[src/rtl/seq_multiplier_pkg.sv]
// Shared definitions for the sequential shift-add multiplier.
//   N_DEF      : default operand width
//   state_t    : controller state encoding
//   cnt_width  : width of the step counter for a given operand width
//   CNT_W_DEF  : counter width for the default operand width
package seq_multiplier_pkg;

  localparam int N_DEF = 8;

  typedef enum logic [1:0] {
    IDLE = 2'b00,
    RUN  = 2'b01,
    DONE = 2'b10
  } state_t;

  // Counter must be able to hold the value N itself.
  function automatic int cnt_width(input int n);
    return $clog2(n + 1);
  endfunction

  localparam int CNT_W_DEF = cnt_width(N_DEF);

endpackage

[src/rtl/seq_multiplier_if.sv]
// Request/response bundle of the sequential multiplier.
//   go    : start/restart request
//   a, b  : unsigned operands, captured on a go edge
//   busy  : multiplication in progress
//   stp   : p holds a valid product
//   p     : 2N-bit product
// master drives requests, slave (the multiplier) drives results.
interface seq_multiplier_if #(
  parameter int N = seq_multiplier_pkg::N_DEF
);
  logic           go;
  logic [N-1:0]   a;
  logic [N-1:0]   b;
  logic           busy;
  logic           stp;
  logic [2*N-1:0] p;

  modport master (output go, a, b, input  busy, stp, p);
  modport slave  (input  go, a, b, output busy, stp, p);
endinterface

[src/rtl/seq_multiplier_ctrl.sv]
// mult_controller: FSM and step counter of the sequential multiplier.
// All state moves on the falling edge of clk.
//   clk, rst_n : clock, async active-low reset
//   go         : start/restart request (wins over everything)
//   load       : datapath captures operands this edge
//   step       : datapath performs one add-shift this edge
//   busy, stp  : registered status flags
module mult_controller
  import seq_multiplier_pkg::*;
#(
  parameter int N = N_DEF
) (
  input  logic clk,
  input  logic rst_n,
  input  logic go,
  output logic load,
  output logic step,
  output logic busy,
  output logic stp
);

  localparam int CW = cnt_width(N);

  state_t        st;
  logic [CW-1:0] count;

  assign load = go;
  assign step = (st == RUN) && !go;

  always_ff @(negedge clk or negedge rst_n) begin
    if (!rst_n) begin
      st    <= IDLE;
      count <= '0;
      busy  <= 1'b0;
      stp   <= 1'b0;
    end else if (go) begin
      // restart from any state, including mid-run
      st    <= RUN;
      count <= CW'(N);
      busy  <= 1'b1;
      stp   <= 1'b0;
    end else begin
      case (st)
        IDLE: begin
          busy <= 1'b0;
          stp  <= 1'b0;
        end
        RUN: begin
          count <= count - 1'b1;
          // last step: result lands in the datapath on this same edge
          if (count == CW'(1)) begin
            st   <= DONE;
            busy <= 1'b0;
            stp  <= 1'b1;
          end
        end
        DONE: begin
          // hold result and flags until the next go
        end
        default: begin
          // 2'b11 is never entered normally; recover to IDLE
          st    <= IDLE;
          count <= '0;
          busy  <= 1'b0;
          stp   <= 1'b0;
        end
      endcase
    end
  end

endmodule

[src/rtl/seq_multiplier.sv]
// Sequential unsigned N x N multiplier, one add-shift per falling edge.
// Result is available exactly N falling edges after the last go edge.
//   clk, rst_n : clock (falling-edge active), async active-low reset
//   bus        : slave side of seq_multiplier_if (go, a, b -> busy, stp, p)
// Datapath: mcand holds the multiplicand, {acc, mplier} is the shifting
// partial product; consumed multiplier bits fall out the bottom while the
// product fills in from the top.
module seq_multiplier
  import seq_multiplier_pkg::*;
#(
  parameter int N = N_DEF
) (
  input  logic              clk,
  input  logic              rst_n,
  seq_multiplier_if.slave   bus
);

  logic         load, step;
  logic         busy, stp;
  logic [N-1:0] mcand, mplier;
  logic [N:0]   acc, sum;

  mult_controller #(.N(N)) u_ctrl (
    .clk   (clk),
    .rst_n (rst_n),
    .go    (bus.go),
    .load  (load),
    .step  (step),
    .busy  (busy),
    .stp   (stp)
  );

  // N+1 bits so the carry of the add is kept before the shift.
  always_comb begin
    sum = acc + (mplier[0] ? {1'b0, mcand} : '0);
  end

  always_ff @(negedge clk or negedge rst_n) begin
    if (!rst_n) begin
      mcand  <= '0;
      mplier <= '0;
      acc    <= '0;
    end else if (load) begin
      mcand  <= bus.a;
      mplier <= bus.b;
      acc    <= '0;
    end else if (step) begin
      {acc, mplier} <= {1'b0, sum, mplier[N-1:1]};
    end
  end

  assign bus.p    = {acc[N-1:0], mplier};
  assign bus.busy = busy;
  assign bus.stp  = stp;

endmodule

[src/flat_wrapper.sv]
// flat-port wrapper written by rule: the top's interface ports become plain ports
module seq_multiplier_flat import seq_multiplier_pkg::*;
#(
  parameter int N = N_DEF
)
  (clk, rst_n, bus_go, bus_a, bus_b, bus_busy, bus_stp, bus_p);
  seq_multiplier_if #(.N(N)) bus_i ();
  input  logic clk;
  input  logic rst_n;
  input wire logic [$bits(bus_i.go)-1:0] bus_go;
  input wire logic [$bits(bus_i.a)-1:0] bus_a;
  input wire logic [$bits(bus_i.b)-1:0] bus_b;
  output wire logic [$bits(bus_i.busy)-1:0] bus_busy;
  output wire logic [$bits(bus_i.stp)-1:0] bus_stp;
  output wire logic [$bits(bus_i.p)-1:0] bus_p;
  assign bus_i.go = bus_go;
  assign bus_i.a = bus_a;
  assign bus_i.b = bus_b;
  assign bus_busy = bus_i.busy;
  assign bus_stp = bus_i.stp;
  assign bus_p = bus_i.p;
  seq_multiplier #(.N(N)) u_core (.clk(clk), .rst_n(rst_n), .bus(bus_i));
endmodule
[config.mk]
export PLATFORM = asap7
export DESIGN_NAME = seq_multiplier_flat
export DESIGN_NICKNAME = d
export VERILOG_FILES = /design/src/rtl/seq_multiplier_pkg.sv /design/src/rtl/seq_multiplier_if.sv /design/src/rtl/seq_multiplier_ctrl.sv /design/src/rtl/seq_multiplier.sv /design/src/flat_wrapper.sv
export SDC_FILE = /design/constraint.sdc
export NUM_CORES = 1
export LEC_CHECK = 0
export ABC_AREA = 1
export BUFFER_PORTS_ARGS = -buffer_cell BUFx2_ASAP7_75t_R
export CAP_MARGIN = 20
export CORE_MARGIN = 1
export CORE_UTILIZATION = 57
export CORNER = BC
export CTS_CLUSTER_DIAMETER = 20
export DETAILED_ROUTE_END_ITERATION = 8
export PLACE_DENSITY_LB_ADDON = 0.1
export SYNTH_ARGS = -nofsm -noshare
export SYNTH_HDL_FRONTEND = slang
export SYNTH_SLANG_ARGS = --single-unit
export TNS_END_PERCENT = 100
[constraint.sdc]
# times in ps, capacitances in fF
create_clock -name clk -period 250 [get_ports clk]
set_clock_uncertainty 15 [all_clocks]
set_input_delay 12.5 -clock clk [delete_from_list [all_inputs] [get_ports clk]]
set_output_delay 12.5 -clock clk [all_outputs]
set_load 5 [all_outputs]
==> results summary, run 1 <==
Across the run, the number of max-cap violations was 0. The area of the die came out at 83.3 µm². The logic depth of the worst register-to-register path is 11. The warning count from the yosys run is 1.

The ratio of cells with drive above 1 in the final layout is 0.362. The post-synthesis cell count came out at 209. The worst hold path terminates at u_core.u_ctrl.stp$_DFFE_NN0P_. The average instance area after synthesis is 0.139 µm². The number of antenna-violating nets in the routed design came out at 0. The number of DRC violations after detailed routing came out at 0. The H-tree was split into 2 levels.

The routed length on M4 is 75 µm. Of the total power, combinational logic draws 0.336. The pin slew with the least headroom to its limit is 110 ps. The I/O pin count is 37. The share of total power dissipated in sequential elements is 0.286. The reported leakage power came out at 0.0215 µW.

The setup slack after layout is -26.6 ps. The first-pass GRT wire length is 943 µm. The register clock-pin slew on the reported worst setup and hold paths is 11 ps. The number of setup violations in the final report came out at 18. The number of failing hold endpoints at the final stage is 0. Of the total power, the share spent switching nets is 0.404.

Signal routing reaches up to M5. Measured along the y axis, the die boundary spans 9.13 µm. The launching point of the worst reg2reg path is u_core.mplier[0]$_DFFE_NN0P_. The number of flip-flops and latches in the synthesized netlist came out at 32. The worst setup path is launched from a flip-flop. After detailed routing, the number of vias per cell comes to 5.74. Row generation in the floorplan step produced 26 rows. The area growth from synthesis to layout is 39.1%.

For this configuration, the core starts out at a cell density of 0.583. The overflow left after global routing came out at 0. The area fraction of the dominant cell type after synthesis came out at 0.419.

In this run, placement finished with an instance count of 336. The longest clock path from root to sink contains 2 buffers. The required arrival time at the worst endpoint came out at 223 ps. The pin count of the biggest net entering global routing is 33. The clock insertion delay at the later pin of the skew report came out at 49 ps.

The endpoint of the worst register-to-register path is u_core.acc[5]$_DFFE_NN0P_. The number of distinct library cell variants in the gate-level netlist after synthesis came out at 26. The worst max-slew margin expressed relative to the limit is 0.657. The area of the core came out at 49.7 µm². For this design the total switching power over the nets is 260 µW.

At the worst endpoint, the arrival time is 249 ps. The detailed-routing wirelength on M2 is 188 µm. The number of clock sinks is 32.

The library cell used most frequently in the layout, excluding fill and tap cells, is INVx1_ASAP7_75t_R. Once placement finished, the instance area stood at 35.2 µm². The number of buffers created by CTS is 5. Fill cells in the final layout number 243. The slack of the worst reg-to-reg path is 11 ps. The net total in the final layout is 364. Of the total power, the clock network draws 0.378.

The worst hold margin came out at 33.4 ps. The count of input and output buffers is 36. Of the synthesized area, sequential elements account for 0.419. IR analysis of the VDD net gives a maximum drop of 4.49 mV. The routed length on M3 came out at 291 µm. The number of DRC markers in iteration 0 came out at 54. The final route contains 2277 vias. The power per unit of standard cell area is 16000 nW/µm². The total routing resource utilization after global routing is 0.0863. By startpoint and endpoint, the worst setup path is classified as flip-flop to primary output. The placed wire-length estimate is 407 µm. At the end of routability-driven placement, the weighted congestion stood at 0.565.

The netlist area before placement came out at 29.0 µm². Setup repair after global routing could not meet its margin everywhere. By area the synthesized netlist is led by DFFASRHQNx1_ASAP7_75t_R (42%), NOR2x1_ASAP7_75t_R (7.6%), AO21x1_ASAP7_75t_R (6.0%), NOR2x2_ASAP7_75t_R (5.0%), OAI21x1_ASAP7_75t_R (4.8%). The detailed-routing iteration count for the pre-antenna-repair pass is 2. The total of hold buffers inserted after clock tree synthesis came out at 0. The average wire per standard cell is 1.46 µm.

The number of global-route vias before repair is 2259. The total count of max-transition violations in the final report was 0. The flow ran to the end, but the final reports show violations. The final non-filler cell area is 40.3 µm². The die outline width is 9.13 µm. TritonCTS built the clock tree. The non-filler instance count after layout is 397. The checks that failed: setup timing.

The startpoint identified for the worst hold timing path is u_core.u_ctrl.stp$_DFFE_NN0P_. The class of the tightest hold or removal check is flip-flop to flip-flop. The master cell of the clock root buffer is BUFx2_ASAP7_75t_R. The count of cells along the worst hold path came out at 2. The internal power of the cells totals 383 µW. The endpoint type of the worst setup path is a primary output. The sum of internal, switching and leakage power came out at 643 µW. The post-detailed-routing wire length is 578 µm.

The cell taking the most area after synthesis is DFFASRHQNx1_ASAP7_75t_R. The highest net fanout along the worst path is 2. In the layout the commonest cells are INVx1_ASAP7_75t_R (59), BUFx3_ASAP7_75t_R (42), DFFASRHQNx1_ASAP7_75t_R (32), TIEHIx1_ASAP7_75t_R (32), NOR2x1_ASAP7_75t_R (25). The core utilization of the finished layout came out at 0.811. The number of diodes added for antenna fixing came out at 0.
-- worst max-delay path by stage --
stage | start | endpoint | slack [ps] | cells after the start
3_5_place_dp | bus_go | u_core.acc[6]$_DFFE_NN0P_ | -9 | 6
5_1_grt | u_core.acc[2]$_DFFE_NN0P_ | bus_p[10] | -32 | 2
4_1_cts | u_core.acc[2]$_DFFE_NN0P_ | bus_p[10] | -26 | 2
6_report | u_core.acc[2]$_DFFE_NN0P_ | bus_p[10] | -27 | 2
3_3_place_gp | bus_go | u_core.acc[6]$_DFFE_NN0P_ | -7 | 6
2_1_floorplan | bus_go | u_core.acc[6]$_DFFE_NN0P_ | 3 | 5
-- sequential cells by signal (all words and copies together), names as in the netlist --
signal / flops
u_core.u_ctrl.count: 4
u_core.mplier: 8
u_core.u_ctrl.st: 2
u_core.u_ctrl.stp: 1
u_core.acc: 8
u_core.u_ctrl.busy: 1
u_core.mcand: 8
-- repair_timing --
action / 4_1_cts / 5_1_grt
setup buffers: 15 / 7
setup endpoints to repair: 18 / 18
resized for setup: 37 / 3
-- Yosys cell counts (all sizes together) --
cell	count
BUF	6
AOI21	5
AO21	21
AND2	6
NAND2	23
TIEHI	1
INV	39
AND3	3
OA21	4
NOR2	35
DFFASRHQN	32
AO32	3
AO22	7
FA	1
XNOR2	2
OAI21	12
AO221	4
OR4	1
XOR2	4
-- routing by layer --
metal / vias to the layer above / global-route usage
M7: - / 0
M6: 0 / 0
M5: 0 / 0.0375
M4: 33 / 0.0445
M3: 159 / 0.170
M2: 1190 / 0.172
M1: 895 / -
-- critical path, cell delays in order (launching register included) --
cell,delay (ps)
DFFASRHQNx1_ASAP7_75t_R,44
INVx1_ASAP7_75t_R,13
BUFx3_ASAP7_75t_R,18
-- cell families (layout without fill, tap and decap cells) --
logic type,after synthesis,count (layout),synth area share
other,1,32,0.00151
AND/OR/NAND/NOR,68,68,0.242
flip-flops,32,32,0.419
adder cells (fa/ha/maj),1,1,0.00705
buffers and inverters,45,150,0.0856
XOR/XNOR,6,6,0.0342
AO/OA/AOI/OAI,56,56,0.210
-- metrics by stage --
step	setup WS, ps	TNS, ps
detailed placement	-8.92	-110
floorplan	3.47	0
global route	-32.3	-423
finish	-26.6	-339
CTS	-26.1	-339
global placement	-7.13	-83.6
-- layout make-up --
| class | instances | area, µm² | share of cell area |
|---|---|---|---|
| flip-flops and latches | 32 | 12.1 | 0.301 |
| multi-input cells | 131 | 14.3 | 0.355 |
| well taps | 52 | 1.52 | 0.0376 |
| clock buffers | 6 | 0.802 | 0.0199 |
| repair buffers | 72 | 6.74 | 0.167 |
| inverters | 38 | 1.87 | 0.0463 |
| clock inverters | 34 | 1.52 | 0.0376 |
| tie cells | 32 | 1.40 | 0.0347 |
-- power groups by stage --
stage	clock, µW	combinational, µW	sequential [µW]
after floorplan	39.4	144	185
after global routing	256	224	185
after detailed placement	39.4	182	187
after global placement	39.4	181	187
after CTS	241	208	184
final	243	216	184
No activity file was read; power rests on OpenSTA's default activity.
==> inputs of run 2 (changes only) <==
- BUFFER_PORTS_ARGS: -buffer_cell BUFx2_ASAP7_75t_R -> -buffer_cell BUFx4_ASAP7_75t_R
- CORE_UTILIZATION: 57 -> 55
- clock period: 250 -> 260 ps (I/O delays scaled with it)
==> run 2 against run 1 <==
The run still ends with setup timing unresolved. First-iteration DRC count down 44%. Core utilization is 0.37 points higher. Combinational power is essentially flat. Register-to-register slack better by 9 ps. Critical endpoint unchanged.
==> results summary, run 2 (synthesis results as in run 1) <==
The flow ran to the end, but the final reports show violations. The checks that failed: setup timing. The sequential share of power is 0.285 (about the same). The peak per-stage delay on the critical path is 43 ps (about the same). Leaving out fill and tap cells, the most frequent cell in the layout is INVx1_ASAP7_75t_R. The die height is 9.26 µm (+1.4%).

The combinational share of power is 0.343 (+0.007). The detailed-routing wirelength on M2 is 182 µm (-3.2%). Leaving out fill and tap cells, the most frequent cells in the layout are INVx1_ASAP7_75t_R (53), DFFASRHQNx1_ASAP7_75t_R (32), TIEHIx1_ASAP7_75t_R (32). The number of DRC markers in iteration 0 was 30 (-44%). The number of global-route vias before repair was 2213 (-2.0%).

The routability congestion estimate from global placement came out at 0.546 (-3.5%). The number of setup violations in the final report came out at 18 (unchanged). The number of buffers created by CTS came out at 5 (unchanged). The average wire per standard cell came out at 1.46 µm (+0.59%). The net switching power is 250 µW (-3.6%).

The pin count of the biggest net entering global routing is 33 (unchanged). The number of max-cap violations came out at 0 (unchanged). The effective utilization at floorplan is 0.574 (-0.00878). The overflow left after global routing came out at 0 (unchanged). The filler cell count in the final layout is 255 (+4.9%). The worst setup path is launched from a flip-flop. The root buffer cell chosen for the clock tree is BUFx2_ASAP7_75t_R. The vias per cell is 5.80 (+1.2%).

The arrival time reported for the critical path endpoint is 252 ps (+3 ps). The detailed-route via count is 2286 (+0.40%). The power per unit of standard cell area is 15200 nW/µm² (-4.6%).

In the final layout, the registers with the most flip-flops are u_core.acc: 8 flops, u_core.mcand: 8 flops, u_core.mplier: 8 flops. The number of antenna-violating nets in the routed design was 0 (unchanged). The required arrival time at the worst endpoint is 232 ps (+10 ps). The routed length on M4 came out at 81 µm (+8.0%).

The count of input and output buffers came to 36 (unchanged). The clock insertion delay at the later pin of the skew report came out at 50 ps (about the same). The critical path in this run is classified as flip-flop to primary output. The highest net fanout along the worst path came out at 2 (unchanged).

For this design, the slowest cell found on the critical path is DFFASRHQNx1_ASAP7_75t_R. The number of DRC violations after detailed routing came out at 0 (unchanged). The area growth from synthesis to layout came out at 41.9%. The logic depth of the worst register-to-register path is 10 (-1).

The number of failing hold endpoints at the final stage is 0 (unchanged). The net switching share of the total power came out at 0.401 (-0.00355). Setup repair after global routing could not meet its margin everywhere. The instance area at placement was 36.0 µm² (+2.0%). The number of rows created at floorplan came out at 26 (unchanged). The ratio of cells with drive above 1 in the final layout is 0.371 (+0.00903). The first-pass GRT wire length is 941 µm (-0.21%). The routed length on M3 is 287 µm (-1.4%). The kind of cell with the highest combined delay along the critical path is flip-flops. The peak supply drop is 3.99 mV (-11%). The die outline width is 9.26 µm (+1.4%).

The area of the die is 85.7 µm² (+2.8%). The setup slack after layout came to -20.0 ps (+6.55 ps). The post-detailed-routing wire length is 577 µm (-0.17%).

The core utilization of the finished layout is 0.815 (+0.00371). TritonCTS built the clock tree. The path length in cells of the critical path is 2 (unchanged). The count of cells along the worst hold path came out at 2 (unchanged). The placed wire-length estimate is 396 µm (-2.7%). The sum of internal, switching and leakage power came out at 625 µW (-2.7%).

The internal cell power came out at 375 µW (-2.1%). The worst path buffer plus inverter count came to 2 (unchanged). The I/O pin count came out at 37 (unchanged). The maximum count of clock buffers along a single path came to 2 (unchanged).

The path class of the tightest hold or removal check is flip-flop to flip-flop. The final non-filler cell area came out at 41.1 µm² (+2.0%). The pin slew with the least headroom to its limit came out at 61.0 ps (-48.9 ps). The reported leakage power came out at 0.0224 µW (+4.5%). The number of levels the H-tree was split into is 2 (unchanged). The total count of max-transition violations in the final report was 0 (unchanged). The total negative slack for setup checks came out at -264 ps (+74.6 ps).

The total routing resource utilization after global routing is 0.0841 (-0.00220). The part of the total power dissipated in the clock network came out at 0.373 (-0.005). The worst setup path is captured at a primary output. The area of the core is 50.4 µm² (+1.5%).

The detailed router used layers up to and including M5. The number of diodes added for antenna fixing came out at 0 (unchanged). The signal on the critical path passes through INVx1, BUFx6f.

The detailed-routing iteration count for the pre-antenna-repair pass is 4 (+2). The register clock-pin slew on the reported worst setup and hold paths is 10 ps (about the same). The worst max-slew margin expressed relative to the limit came out at 0.809 (+0.153). The number of clock sinks was 32 (unchanged). The net total in the final layout is 361 (-0.82%). The total of hold buffers inserted after clock tree synthesis came out at 0 (unchanged).
-- run 2: cell count changes in the layout (fill, tap and decap cells not counted), sizes merged --
| cell | previous run | this run |
|---|---|---|
| BUF | 78 | 75 |
-- run 2: power by group through the flow --
stage          Sequential [µW]  Combinational [µW]  Clock, µW
3_5_place_dp               179                 183       37.9
3_3_place_gp               179                 182       37.9
5_1_grt                    179                 222        250
4_1_cts                    177                 206        233
6_report                   178                 214        233
2_1_floorplan              178                 138       37.9
-- run 2: through the flow --
stage | cells | worst slack, ps | hold slack [ps]
6_report | 394 | -20.0 | 36.0
5_1_grt | 394 | -26.9 | 37.8
4_1_cts | 385 | -20.5 | 34.6
3_5_place_dp | 333 | -12.0 | 31.7
3_3_place_gp | 333 | -10.2 | 31.7
2_1_floorplan | 240 | 2.84 | 33.5
-- run 2: path summary, 6_finish.rpt --
check,from,end,slack [ps]
setup / recovery,u_core.acc[2]$_DFFE_NN0P_,bus_p[10],-20
hold / removal,u_core.mcand[0]$_DFFE_NN0P_,u_core.mcand[0]$_DFFE_NN0P_,36
setup reg to reg,u_core.mplier[0]$_DFFE_NN0P_,u_core.acc[5]$_DFFE_NN0P_,20
hold reg to reg,u_core.mcand[0]$_DFFE_NN0P_,u_core.mcand[0]$_DFFE_NN0P_,36
max in group asynchronous,rst_n,u_core.acc[4]$_DFFE_NN0P_,121
min in group asynchronous,rst_n,u_core.mplier[3]$_DFFE_NN0P_,88
-- run 2: what timing repair did --
action	4_1_cts	5_1_grt
endpoints found under the setup margin	18	18
resized for setup	41	5
setup buffers	13	9
-- run 2: metal layers --
metal / vias up / global-route usage
M1: 888 / -
M2: 1198 / 0.170
M3: 166 / 0.163
M4: 34 / 0.0439
M5: 0 / 0.0385
M6: 0 / 0
M7: - / 0
-- run 2: area by class of cell --
type	instances	area [µm²]	share of cell area
Timing Repair Buffer	69	7.46	0.182
Sequential cell	32	12.1	0.295
Clock buffer	6	0.802	0.0195
Tap cell	52	1.52	0.0369
Inverter	38	1.95	0.0476
Clock inverter	34	1.52	0.0369
Multi-Input combinational cell	131	14.3	0.348
Tie cell	32	1.40	0.0341
-- run 2: tightest hold or removal path: stages, from the launching register on --
cell and delay (ps):
DFFASRHQNx1_ASAP7_75t_R 41, NOR2x1_ASAP7_75t_R 8, AO21x1_ASAP7_75t_R 13
